===== config.mk =====
export PLATFORM = asap7
export DESIGN_NAME = teclado_deco
export DESIGN_NICKNAME = d
export VERILOG_FILES = /design/src/rtl/teclado_deco.sv
export SDC_FILE = /design/constraint.sdc
export NUM_CORES = 1
export LEC_CHECK = 0
export BUFFER_PORTS_ARGS = -buffer_cell BUFx4_ASAP7_75t_R
export CORE_UTILIZATION = 45
export CORNER = BC
export DETAILED_ROUTE_END_ITERATION = 10
export PLACE_DENSITY = 0.68
export SLEW_MARGIN = 30
export SYNTH_ARGS = -nofsm -noshare
export SYNTH_HDL_FRONTEND = slang
export SYNTH_SLANG_ARGS = --single-unit

===== constraint.sdc =====
# times in ps, capacitances in fF
create_clock -name clk -period 194 [get_ports clk]
set_clock_uncertainty 5 [all_clocks]
set_input_delay 38.8 -clock clk [delete_from_list [all_inputs] [get_ports clk]]
set_output_delay 38.8 -clock clk [all_outputs]
set_load 1 [all_outputs]

===== src/rtl/teclado_deco.sv =====
// 4x4 keypad decoder: synchronises columns against the delayed row scan, debounces each
// press/release per scan slot and emits one key code with a one-cycle valid pulse.
// Optional MULTIKEY_REJECT_EN: a slot with several active columns counts as "no key".
module teclado_deco #(
   parameter int DEBOUNCE_SAMPLES = 4,
   parameter int CNT_W            = $clog2(DEBOUNCE_SAMPLES+1)
) (
   input  logic       clk,
   input  logic       rst,
   input  logic [3:0] fila,
   input  logic [3:0] columna,
   output logic [3:0] tecla,
   output logic       tecla_valida,
   output logic       tecla_presionada
);

   typedef enum logic [1:0] {IDLE, DEBOUNCE, EMIT, HELD} state_t;

   localparam logic [CNT_W-1:0] CNT_MAX = CNT_W'(DEBOUNCE_SAMPLES);

   state_t           state_q, state_d;
   logic [3:0]       col_m_q, col_s_q, fila_m_q, fila_d_q;
   logic [CNT_W-1:0] cnt_q, cnt_d, cnt_inc;
   logic [3:0]       cap_row_q, cap_row_d;
   logic [1:0]       cap_col_q, cap_col_d;
   logic [3:0]       tecla_q, tecla_d;
   logic             slot, eval, multi, key_hit, held_hit;
   logic [1:0]       sel_col;

   function automatic logic [3:0] key_code(input logic [3:0] row, input logic [1:0] col);
      logic [1:0] r;
      logic [3:0] code;
      r = row[3] ? 2'd3 : row[2] ? 2'd2 : row[1] ? 2'd1 : 2'd0;
      case ({r, col})
         4'd0:  code = 4'h1;  4'd1:  code = 4'h2;  4'd2:  code = 4'h3;  4'd3:  code = 4'hA;
         4'd4:  code = 4'h4;  4'd5:  code = 4'h5;  4'd6:  code = 4'h6;  4'd7:  code = 4'hB;
         4'd8:  code = 4'h7;  4'd9:  code = 4'h8;  4'd10: code = 4'h9;  4'd11: code = 4'hC;
         4'd12: code = 4'hE;  4'd13: code = 4'h0;  4'd14: code = 4'hF;  default: code = 4'hD;
      endcase
      return code;
   endfunction

   always_ff @(posedge clk) begin
      if (rst) begin
         col_m_q   <= '0;
         col_s_q   <= '0;
         fila_m_q  <= '0;
         fila_d_q  <= '0;
         state_q   <= IDLE;
         cnt_q     <= '0;
         cap_row_q <= '0;
         cap_col_q <= '0;
         tecla_q   <= '0;
      end else begin
         col_m_q   <= columna;
         col_s_q   <= col_m_q;
         fila_m_q  <= fila;
         fila_d_q  <= fila_m_q;
         state_q   <= state_d;
         cnt_q     <= cnt_d;
         cap_row_q <= cap_row_d;
         cap_col_q <= cap_col_d;
         tecla_q   <= tecla_d;
      end
   end

   // Slot qualification, column priority encoder and the saturating counter increment.
   always_comb begin
      slot    = (fila_d_q != 4'd0) && ((fila_d_q & (fila_d_q - 4'd1)) == 4'd0);
      eval    = slot && (fila_d_q == cap_row_q);
      multi   = (col_s_q & (col_s_q - 4'd1)) != 4'd0;
      sel_col = col_s_q[0] ? 2'd0 : col_s_q[1] ? 2'd1 : col_s_q[2] ? 2'd2 : 2'd3;
`ifdef MULTIKEY_REJECT_EN
      key_hit  = (col_s_q != 4'd0) && !multi;
      held_hit = col_s_q[cap_col_q] || multi;
`else
      key_hit  = col_s_q != 4'd0;
      held_hit = col_s_q[cap_col_q];
`endif
      cnt_inc = (cnt_q == CNT_MAX) ? cnt_q : cnt_q + CNT_W'(1);
   end

   always_comb begin
      state_d   = state_q;
      cnt_d     = cnt_q;
      cap_row_d = cap_row_q;
      cap_col_d = cap_col_q;
      tecla_d   = tecla_q;
      case (state_q)
         IDLE: begin
            cnt_d = '0;
            if (slot && key_hit) begin
               cap_row_d = fila_d_q;
               cap_col_d = sel_col;
               cnt_d     = CNT_W'(1);
               state_d   = DEBOUNCE;
            end
         end
         DEBOUNCE: begin
            if (eval) begin
               if (key_hit && sel_col == cap_col_q) begin
                  cnt_d = cnt_inc;
                  if (cnt_inc == CNT_MAX) begin
                     state_d = EMIT;
                     // Load the code now so it is visible together with the valid pulse.
                     tecla_d = key_code(cap_row_q, cap_col_q);
                  end
               end else begin
                  cnt_d   = '0;
                  state_d = IDLE;
               end
            end
         end
         EMIT: begin
            cnt_d   = '0;
            state_d = HELD;
         end
         default: begin
            if (eval) begin
               if (held_hit) begin
                  cnt_d = '0;
               end else if (cnt_inc == CNT_MAX) begin
                  cnt_d   = '0;
                  state_d = IDLE;
               end else begin
                  cnt_d = cnt_inc;
               end
            end
         end
      endcase
   end

   always_comb begin
      tecla            = tecla_q;
      tecla_valida     = (state_q == EMIT);
      tecla_presionada = (state_q == EMIT) || (state_q == HELD);
   end

endmodule


==> results.txt, run 1 <==
- Outcome: finished, violations left
- The checks that failed: negative setup slack.
* Final cycle utilization of the critical path: 107%
* Largest net degree at the start of global routing: 13
- The average instance in the mapped netlist occupies 0.131 um2.
* Area overhead of the layout relative to synthesis: 28.2%
- Source-to-sink clock delay at the later pin of the worst-skew pair: 38 ps
- In the global route stage, overall resource usage came out at 6.47%.
- Data on the critical path is required at its endpoint by 220 ps.
* Final routed wire length divided by cell count: roughly 1.5 um
- Clock buffer count from CTS: 5
* Top-area cell type share of the netlist area: about two fifths
* Starting utilization of the core area: between 40 and 50%
* Overall via count from detail_route: 1567
- The floorplan step set the die height to 8.97 um.
- The critical path in this run is classified as reg -> reg.
- Largest voltage drop on the vdd net: 0.00543 V
- The startpoint identified for the worst hold timing path is rst.
* Flip-flop and latch count after synthesis: 31
* Endpoint with the worst hold slack: fila_d_q[0]
* Clock Sink Count: 31
* Fraction of final layout cells with drive strength greater than 1: 50.0%
- Reg-to-reg critical path startpoint: fila_d_q[2]
- # IOs: 16
- Half-perimeter wire length after detailed placement: 299 um
- Portion of total power attributed to sequential cells: 37.4%
* Leakage power total: 19.7 nW
- The clock network burns ~28% of the power.
- The number of global-route vias before repair is 1542.
* Combined area of all synthesized cells: ~22 um2
* Final Hold Violating Endpoints: 0
- Of all nets on the critical path, the largest fanout is 5.
* YS warnings: 1
- The first global-routing pass estimated 643 um of wire.
- Summing all non-filler instances in the final layout gives an area of around 28 um2.
- STA puts the critical path data arrival time at 232 ps.
- The share of the Yosys chip area taken by registers is between 40% and 50%.
- After synthesis, the netlist uses 28 different library cells.
- Antenna diode instance count: 0
- Max Transition Viols Final: 0
* R2R Path End: cnt_q[0]
- RSZ-0062 raised after global routing: yes
* Residual overflow from global routing: 0
- Transition time at the pin with the least slew margin: 53.0 ps
- Width of the die: 8.97 um
* Placement-stage cell area: 26.5 um2
- Routability cong.: 0.501
- Number of iterations in the first detailed-routing pass: 3
- TritonCTS clock tree: built
* Number of endpoints failing setup at the final stage: 14
- The worst hold path was traced through 2 stages.
- STA classifies the critical path startpoint as a flip-flop.
* Clock Path Buffers: 2
* Power Internal: between 0.5 and 0.6 mW
* Clock slew at reported path FFs: 24 ps
* CORE AREA: ~47 um2
- Pwr dens: 27500 nW/um2
* Buffers on Ports: 15
- Dividing the detail-routed via count by the number of cells gives 6.03.
- Endpoint type of the worst setup path: flip-flop
- The net count of the finished layout is roughly 220.
* Top post-synthesis cells by area: DFFHQNx1_ASAP7_75t_R 41%, OA211x2_ASAP7_75t_R 8.0%, AND2x2_ASAP7_75t_R 5.6%, NAND2x1_ASAP7_75t_R 4.8%, NOR2x1_ASAP7_75t_R 4.8%
* Switch share: around 30%
- The floorplan has 25 rows.
- Max-slew headroom: 83.4%
- Based on the critical path, the design can be clocked at up to 4840 MHz.
- Die area: around 80 um2
* R2r setup slk: -13 ps
* Switching power summed over all nets: 0.226 mW
* R2R depth: 7
* Net count after synthesis: 177
* Final Power: 0.772 mW
* Number of antenna-violating nets in the routed design: 0
* Final routed wirelength across all metal layers: ~390 um
* CTS Root Buffer Type: BUFx2_ASAP7_75t_R
- Number of H-tree levels: 2
- Drt initial violations: 44
- Worst Hold Slack: 9.52 ps
- Number of standard cells after synthesis: 167
- DRC: 0
- In the final timing run, aggregate negative setup slack is -122 ps.
- The biggest area contributor in the post-synthesis netlist is DFFHQNx1_ASAP7_75t_R.
- Max-cap violations in this run came to 0.
- Type of the most critical hold path: in -> reg
* Post-route setup slack: -12.6 ps
- Comb pwr share: roughly a third
* Final period demand of the worst path: 207 ps
- Once layout is complete, the utilization of the core stands at about three fifths.
==> repair_timing <==
| item | in CTS | in global routing |
|---|---|---|
| resized for setup | 5 | 2 |
| pin swaps | 0 | 5 |
| cloned | 1 | 0 |
| setup buffers | 1 | 0 |
| hold buffers | 0 | 0 |
| setup endpoints to repair | 15 | 15 |
==> cell type report <==
type	instances	area, um2
multi-input cells	109	11.6
repair buffers	41	3.86
well taps	50	1.46
flip-flops and latches	31	9.08
clock buffers	8	1.04
inverters	21	0.933
fillers	220	18.6
==> critical path: stages (launching register included) <==
cell and delay (ps):
DFFHQNx2_ASAP7_75t_R 53, XNOR2x1_ASAP7_75t_R 19, OR3x1_ASAP7_75t_R 23, AO33x2_ASAP7_75t_R 33, BUFx3_ASAP7_75t_R 20, NOR2x2_ASAP7_75t_R 14
AO21x1_ASAP7_75t_R 15, OA21x2_ASAP7_75t_R 15
==> Yosys cell counts <==
master	count
DFFHQNx1_ASAP7_75t_R	31
INVx1_ASAP7_75t_R	21
OA211x2_ASAP7_75t_R	15
AND2x2_ASAP7_75t_R	14
NAND2x1_ASAP7_75t_R	12
NOR2x1_ASAP7_75t_R	12
AO21x1_ASAP7_75t_R	11
OR3x1_ASAP7_75t_R	8
BUFx2_ASAP7_75t_R	6
OA21x2_ASAP7_75t_R	6
OR4x1_ASAP7_75t_R	4
XOR2x2_ASAP7_75t_R	4
AND3x1_ASAP7_75t_R	3
AO32x1_ASAP7_75t_R	3
XNOR2x2_ASAP7_75t_R	3
OR2x2_ASAP7_75t_R	2
AND4x1_ASAP7_75t_R	1
AO221x1_ASAP7_75t_R	1
AO22x1_ASAP7_75t_R	1
AO22x2_ASAP7_75t_R	1
AO31x2_ASAP7_75t_R	1
AO33x2_ASAP7_75t_R	1
AOI211x1_ASAP7_75t_R	1
AOI21x1_ASAP7_75t_R	1
BUFx6f_ASAP7_75t_R	1
OAI21x1_ASAP7_75t_R	1
OAI22x1_ASAP7_75t_R	1
XNOR2x1_ASAP7_75t_R	1
==> logic make-up (layout without fill, tap and decap cells) <==
logic type      Yosys count  after routing  share of synthesized area [%]
simple gates             56             57                           22.8
compound gates           44             44                           23.0
flops                    31             31                           41.4
buf+inv                  28             70                           6.88
xor+xnor                  8              8                           5.94
==> metal layers <==
metal / vias up / wire, um / track usage (%) / share of wire, %
M1: 651 / - / - / -
M2: 834 / 139 / 12.0 / 36
M3: 74 / 211 / 14.4 / 54
M4: 8 / 30 / 3.20 / 7.7
M5: 0 / 5 / 1.59 / 1.3
M6: 0 / 0 / 0 / 0
M7: - / 0 / 0 / 0
==> cell usage in the layout, fill, tap and decap left out, types with 2 or more instances in the layout <==
cell | Yosys | final
DFFHQNx2_ASAP7_75t_R | 0 | 3
XOR2x2_ASAP7_75t_R | 4 | 4
AO32x1_ASAP7_75t_R | 3 | 3
OR4x1_ASAP7_75t_R | 4 | 3
BUFx4_ASAP7_75t_R | 0 | 15
AND2x2_ASAP7_75t_R | 14 | 14
AO21x1_ASAP7_75t_R | 11 | 11
OR2x2_ASAP7_75t_R | 2 | 2
AND3x1_ASAP7_75t_R | 3 | 3
OR3x1_ASAP7_75t_R | 8 | 8
NAND2x1_ASAP7_75t_R | 12 | 11
NOR2x2_ASAP7_75t_R | 0 | 3
OA211x2_ASAP7_75t_R | 15 | 15
BUFx3_ASAP7_75t_R | 0 | 25
OA21x2_ASAP7_75t_R | 6 | 6
DFFHQNx1_ASAP7_75t_R | 31 | 28
NOR2x1_ASAP7_75t_R | 12 | 10
XNOR2x2_ASAP7_75t_R | 3 | 3
INVx1_ASAP7_75t_R | 21 | 20
BUFx2_ASAP7_75t_R | 6 | 5
BUFx4f_ASAP7_75t_R | 0 | 2
==> stage by stage <==
stage / setup WS [ps] / instances
6_report: -12.6 / 260
3_5_place_dp: -19.4 / 250
2_1_floorplan: -23.1 / 167
3_3_place_gp: -17.7 / 250
5_1_grt: -16.5 / 260
4_1_cts: -10.2 / 260
==> registers in the layout, summed over array words and instances, names as in the netlist <==
signal and cells:
cap_row_q 4, col_m_q 4, fila_m_q 4, cnt_q 3, col_s_q 4, state_q 2
cap_col_q 2, fila_d_q 4, tecla 4
==> power by group through the flow <==
stage	registers (mW)	logic, mW	clock network [mW]
floorplan	0.302	0.172	0
global placement	0.298	0.247	0
detailed placement	0.298	0.250	0
CTS	0.289	0.262	0.218
global route	0.290	0.275	0.226
finish	0.289	0.267	0.216
==> worst max path at each step <==
stage	startpoint	end	slack, ps	depth (start not counted)
after floorplan	fila_d_q[2]	state_q[1]	-23	7
after global placement	fila_d_q[2]	state_q[1]	-18	6
after detailed placement	fila_d_q[2]	state_q[1]	-19	6
after CTS	fila_d_q[2]	tecla[1]	-10	6
after global routing	fila_d_q[2]	state_q[1]	-16	7
final	fila_d_q[2]	cnt_q[0]	-13	7
No activity file was read; power rests on OpenSTA's default activity.
==> run 2: changes to the inputs <==
--- a/config.mk
+++ b/config.mk
@@ -8,6 +8,7 @@
 export BUFFER_PORTS_ARGS = -buffer_cell BUFx4_ASAP7_75t_R
 export CORE_UTILIZATION = 45
 export CORNER = BC
+export CTS_BUF_LIST = BUFx4_ASAP7_75t_R
 export DETAILED_ROUTE_END_ITERATION = 10
 export PLACE_DENSITY = 0.68
 export SLEW_MARGIN = 30
==> results.txt, run 2 (synthesis gave the netlist of run 1 again) <==
* Hold path depth: 2 (unchanged)
- The flow ran to the end, but the final reports show violations.
- The initial cell density of the core is 46.8% (unchanged).
- The leftover overflow at the end of global routing was 0 (unchanged).
* Final routed wire length divided by cell count: 1.48 um (-0.52%)
- Drt initial violations: 43 (-2.3%)
* Die area: 80.4 um2 (unchanged)
* Number of iterations in the first detailed-routing pass: 2 (-1)
- Data arrival, critical path: 240 ps (+8 ps)
- The final-layout setup total negative slack is -105 ps (+17.4 ps).
- DRC: 0 (unchanged)
- The sink count of the clock tree came to 31 (unchanged).
- The proportion of layout cells with a drive suffix above 1 came to 49.5% (-0.48 points).
* Largest net degree at the start of global routing: 13 (unchanged)
- TritonCTS clock tree: built
* Area overhead of the layout relative to synthesis: 26.5%
- Nets@finish: 219 (unchanged)
- The root buffer cell chosen for the clock tree is BUFx4_ASAP7_75t_R.
- Vias in the first global route: 1534 (-0.52%)
* Crit path launch type: flip-flop
- The clock latency on the worst-skew pair was 41 ps (+3 ps).
- Count of fill cells added during filler insertion: 226 (+2.7%)
- The slew of the pin with the lowest slew margin came to 48.3 ps (-4.78 ps).
- Antenna diode instance count: 0 (unchanged)
* Setup slack at placement: -19.4 ps (unchanged)
- Cell breakdown of the critical path: XNOR2x1 -> OR3x1 -> AO33x2 -> AO22x2 -> OR4x1 -> OA211x2
* Clock buffer count from CTS: 5 (unchanged)
- Clock Path Buffers: 2 (unchanged)
* Violated checks: negative setup slack
- Overall routing resource usage: 6.39% (-0.083 points)
* Vertical extent of the die: 8.97 um (unchanged)
- The number of routed nets with antenna violations is 0 (unchanged).
- Final period demand of the worst path: 206 ps (-0.617 ps)
- For hold timing, the worst endpoint is fila_d_q[0].
* Post-layout instance count excluding filler cells: 260 (unchanged)
* FMAX: 4850 MHz (+0.30%)
- The worst register-to-register path begins at fila_d_q[2].
- The weighted congestion at the end of routability-driven global placement was 0.501 (unchanged).
* Number of endpoints failing setup at the final stage: 13 (-1)
- The critical path's largest stage delay is 52 ps (-2 ps).
- The worst setup path is captured at a flip-flop.
- The number of cells traversed by the worst register-to-register path came to 6 (-1).
- The x dimension of the die was 8.97 um (unchanged).
- The worst hold path belongs to the class in -> reg.
- Most frequent cells in the layout: 28 x DFFHQNx1_ASAP7_75t_R, 25 x BUFx3_ASAP7_75t_R, 20 x INVx1_ASAP7_75t_R, 20 x BUFx4_ASAP7_75t_R, 15 x OA211x2_ASAP7_75t_R
- Setup repair after global routing could not meet its margin everywhere.
- The total wire length came to 386 um (-0.52%).
- Clock slew at reported path FFs: 16 ps (-8 ps)
- The number of input and output port buffers inserted is 15 (unchanged).
* Placed cells: 250 (unchanged)
- The worst hold path begins at rst.
- # IOs: 16 (unchanged)
* Via/cell ratio: 5.99 (-0.64%)
* Top delay family on crit path: compound AO/OA/AOI/OAI gates
- The number of cells on the critical path came to 6 (-1).
* Count of max-cap constraint violations: 0 (unchanged)
- The wire length of the first global-routing pass came to 635 um (-1.2%).
- In this run the critical register-to-register path is captured at state_q[1].
- Final cycle utilization of the critical path: 106% (-0.32 points)
- The number of core rows was 25 (unchanged).
- The number of pins with negative max-slew slack in the final report is 0 (unchanged).
- Number of H-tree levels: 2 (unchanged)
- Maximum fanout along the worst path: 4 (-1)
- Leaving out fill and tap cells, the most frequent cell in the layout is DFFHQNx1_ASAP7_75t_R.
* Final Hold Violating Endpoints: 0 (unchanged)
- The final worst slack was -12.0 ps (+0.617 ps).
- The power per cell area is 25800 nW/um2 (-6.4%).
- By startpoint and endpoint, the worst setup path is classified as reg -> reg.
* Bufs and invs on worst path: 0 (-1)
- Data required time at the worst endpoint: 228 ps (+8 ps)
* R2r setup slk: -12 ps (about the same)
- CP max stage cell: DFFHQNx2_ASAP7_75t_R
- The worst-case vdd ir drop came to 0.00404 V (-26%).
- Overall via count from detail_route: 1557 (-0.64%)
- The placeable core region was 46.7 um2 (unchanged).
- The headroom to the max-slew limit was 84.9% (+1.5 points).
- The leakage power of the design is 19.3 nW (-1.9%).
- The total half-perimeter wirelength after legalization and detailed placement is 299 um (unchanged).
-- run 2: cell types whose count changed in the layout (fill, tap and decap cells not counted), sizes merged --
cell,change
INV,+3
BUF,-3
-- run 2: how the worst max path moves through the flow --
stage / start / to / slack (ps)
final: fila_d_q[2] / state_q[1] / -12
after global routing: fila_d_q[2] / state_q[1] / -15
after CTS: fila_d_q[2] / state_q[1] / -9
after detailed placement: fila_d_q[2] / state_q[1] / -19
after global placement: fila_d_q[2] / state_q[1] / -18
after floorplan: fila_d_q[2] / state_q[1] / -23
-- run 2: worst register-to-register path, stage delays in order, from the launching register on --
cell                  delay, ps
DFFHQNx2_ASAP7_75t_R         52
XNOR2x1_ASAP7_75t_R          19
OR3x1_ASAP7_75t_R            23
AO33x2_ASAP7_75t_R           33
AO22x2_ASAP7_75t_R           22
OR4x1_ASAP7_75t_R            22
OA211x2_ASAP7_75t_R          27
-- run 2: repair_timing --
action | 4_1_cts | 5_1_grt
resized for setup | 5 | 1
pin swaps | 0 | 5
setup endpoints to repair | 14 | 15
hold buffers | 0 | 0
gates cloned | 1 | 0
setup buffers | 1 | 0
-- run 2: layer usage --
metal	vias to the layer above	routed length (um)	global-route usage [%]
M4	9	27	3.04
M5	0	5	1.76
M6	0	0	0
M1	651	-	-
M3	70	210	14.2
M2	827	142	11.9
M7	-	0	0
-- run 2: per-stage QoR --
step / area, um2 / hold slack, ps / utilization [%] / total power, mW
after global placement: 26.5 / 27.8 / 56.8 / 0.544
after detailed placement: 26.5 / 28.1 / 56.8 / 0.548
after global routing: 27.6 / 6.93 / 59.2 / 0.730
after CTS: 27.6 / 7.39 / 59.2 / 0.711
after floorplan: 21.9 / 27.8 / - / 0.474
final: 27.6 / 7.70 / 59.2 / 0.712
-- run 2: final cells by class --
type	instances	area, um2	area share, %
clock buffer	5	0.510	1.85
clock inverter	3	0.204	0.739
inverter	21	0.933	3.38
multi-input combinational	109	11.6	41.9
sequential	31	9.08	32.9
tap	50	1.46	5.28
timing repair buffer	41	3.86	14.0
-- run 2: report_power, final --
group | total (mW) | internal [mW] | switching, mW
registers | 0.290 | 0.272 | 0.0175
logic | 0.264 | 0.147 | 0.117
clock network | 0.158 | 0.0681 | 0.0898
==> run 3: changes to the inputs <==
--- a/config.mk
+++ b/config.mk
@@ -5,12 +5,11 @@
 export SDC_FILE = /design/constraint.sdc
 export NUM_CORES = 1
 export LEC_CHECK = 0
-export BUFFER_PORTS_ARGS = -buffer_cell BUFx4_ASAP7_75t_R
 export CORE_UTILIZATION = 45
 export CORNER = BC
 export CTS_BUF_LIST = BUFx4_ASAP7_75t_R
 export DETAILED_ROUTE_END_ITERATION = 10
-export PLACE_DENSITY = 0.68
+export DONT_BUFFER_PORTS = 1
 export SLEW_MARGIN = 30
 export SYNTH_ARGS = -nofsm -noshare
 export SYNTH_HDL_FRONTEND = slang
==> results.txt, run 3 (synthesis gave the netlist of run 1 again) <==
- Final Hold Violating Endpoints: 0 (unchanged)
- Clock slew at reported path FFs: 18 ps (+2 ps)
- The sink count of the clock tree is 31 (unchanged).
- The post-route core utilization came to 58.7% (-0.56 points).
- The critical path arrival is 243 ps (+3 ps).
* Antenna diode instance count: 0 (unchanged)
- Final routed wirelength across all metal layers: 376 um (-2.6%)
- The initial cell density of the core is 46.8% (unchanged).
- Largest net degree at the start of global routing: 25 (+12)
- Setup CP Type: reg -> reg
- The sequential cell area in the final layout came to 9.08 um2 (unchanged).
- Drt initial violations: 25 (-42%)
- Crit path launch type: flip-flop
- The multi-input combinational cell area is 11.4 um2 (-1.3%).
- The number of input and output port buffers inserted was 0 (-15).
* Violated checks: negative setup slack
* DRC: 0 (unchanged)
- Type of the most critical hold path: in -> reg
- Global-route wire length before repair: 642 um (+1.1%)
- The total half-perimeter wirelength after legalization and detailed placement is 275 um (-8.1%).
- The number of levels the H-tree was split into is 2 (unchanged).
- Maximum fanout along the worst path: 4 (unchanged)
* RSZ-0062 raised after global routing: yes
- Final design instance area without fill: 27.4 um2 (-0.95%)
* Residual overflow from global routing: 0 (unchanged)
- Setup slack at placement: -19.2 ps (+0.183 ps)
* Fraction of final layout cells with drive strength greater than 1: 50.0% (+0.48 points)
- # IOs: 16 (unchanged)
- The power per cell area is 25200 nW/um2 (-2.2%).
- Number of post-CTS setup repair buffers: 0 (-1)
- Vias in the first global route: 1498 (-2.3%)
- Overall routing resource usage: 6.45% (+0.058 points)
- Nets@finish: 223 (+1.8%)
* Number of endpoints failing setup at the final stage: 14 (+1)
- The via density per instance came to 5.89 (-1.6%).
* Outcome: finished, violations left
- The routed via count is 1556 (-0.064%).
* Number of iterations in the first detailed-routing pass: 3 (+1)
- Most frequent cells in the layout: 28 x DFFHQNx1_ASAP7_75t_R, 25 x BUFx3_ASAP7_75t_R, 21 x BUFx2_ASAP7_75t_R
- Vertical extent of the die: 8.97 um (unchanged)
* Max Transition Viols Final: 0 (unchanged)
- Site Rows: 25 (unchanged)
* Data required time at the worst endpoint: 229 ps (about the same)
- The number of buffers added by the clock tree synthesis step came to 5 (unchanged).
- Leading cell type in the layout, fill and taps excluded: DFFHQNx1_ASAP7_75t_R
* Final cycle utilization of the critical path: 108% (+1.3 points)
- Die area: 80.4 um2 (unchanged)
* Endpoint type of the worst setup path: flip-flop
- Width of the die: 8.97 um (unchanged)
- The worst-case vdd ir drop was 0.00347 V (-14%).
* Transition time at the pin with the least slew margin: 109 ps (+60.9 ps)
- Post-route setup slack: -14.6 ps (-2.60 ps)
- Count of fill cells added during filler insertion: 263 (+16%)
- The weighted congestion at the end of routability-driven global placement came to 0.501 (about the same).
- The shortest period the worst path allows came to 209 ps (+2.60 ps).
* Count of max-cap constraint violations: 0 (unchanged)
- The area after detailed placement came to 25.0 um2 (-5.8%).
* TritonCTS clock tree: built
- The worst hold path begins at columna[0].
* Clock Path Buffers: 2 (unchanged)
* FMAX: 4790 MHz (-1.2%)
- Area overhead of the layout relative to synthesis: 25.3%
- The placeable core region came to 46.7 um2 (unchanged).
- CTS Root Buffer Type: BUFx4_ASAP7_75t_R
* Number of antenna-violating nets in the routed design: 0 (unchanged)
* Final routed wire length divided by cell count: 1.42 um (-4.1%)
- Leakage power total: 19.0 nW (-1.8%)
- Source-to-sink clock delay at the later pin of the worst-skew pair: 42 ps (about the same)
* Max-slew headroom: 65.9% (-19 points)
- Reg-to-reg critical path startpoint: fila_d_q[2]
- Final Power: 0.690 mW (-3.1%)
- Critical Path Source: fila_d_q[2]
-- run 3: worst max-delay path: stages (launching register included) --
cell                  delay (ps)
DFFHQNx2_ASAP7_75t_R          51
XNOR2x1_ASAP7_75t_R           19
OR3x1_ASAP7_75t_R             24
AO33x2_ASAP7_75t_R            35
AO22x2_ASAP7_75t_R            23
OR4x1_ASAP7_75t_R             22
OA211x2_ASAP7_75t_R           27
-- run 3: area by class of cell --
class	count	share of cell area, %
clock buffer	5	1.86
timing repair buffer	46	13.6
inverter	21	3.41
tap	50	5.33
clock inverter	3	0.852
multi-input combinational	108	41.8
sequential	31	33.2
-- run 3: metrics by stage --
stage / hold slack, ps / TNS [ps] / instances
final: 1.61 / -108 / 264
after global placement: 27.6 / -154 / 235
after floorplan: 27.8 / -146 / 167
after CTS: 1.99 / -94.2 / 264
after global routing: 0.138 / -176 / 264
after detailed placement: 27.7 / -180 / 235
-- run 3: per-layer routing --
layer | wire length (um) | share of wire (%) | global-route usage (%)
M4 | 34 | 9.0 | 2.99
M7 | 0 | 0 | 0
M3 | 192 | 51 | 13.4
M6 | 0 | 0 | 0
M2 | 142 | 38 | 12.8
M5 | 6 | 1.6 | 2.14
-- run 3: timing repair --
action | CTS | global route
hold buffers | 21 | 0
setup endpoints to repair | 14 | 15
resized for setup | 3 | 0
pin swaps | 2 | 3
endpoints found under the hold margin | 16 | 0
-- run 3: worst paths after layout --
check,cells after the start,to,slack (ps)
setup / recovery,6,state_q[1],-15
hold / removal,2,col_m_q[0],2
setup reg to reg,6,state_q[1],-15
hold reg to reg,2,fila_d_q[3],41
-- run 3: where the power goes --
part           switching (mW)  internal (mW)
Sequential             0.0175          0.272
Clock                  0.0942         0.0702
Combinational           0.104          0.132
Total                   0.216          0.474
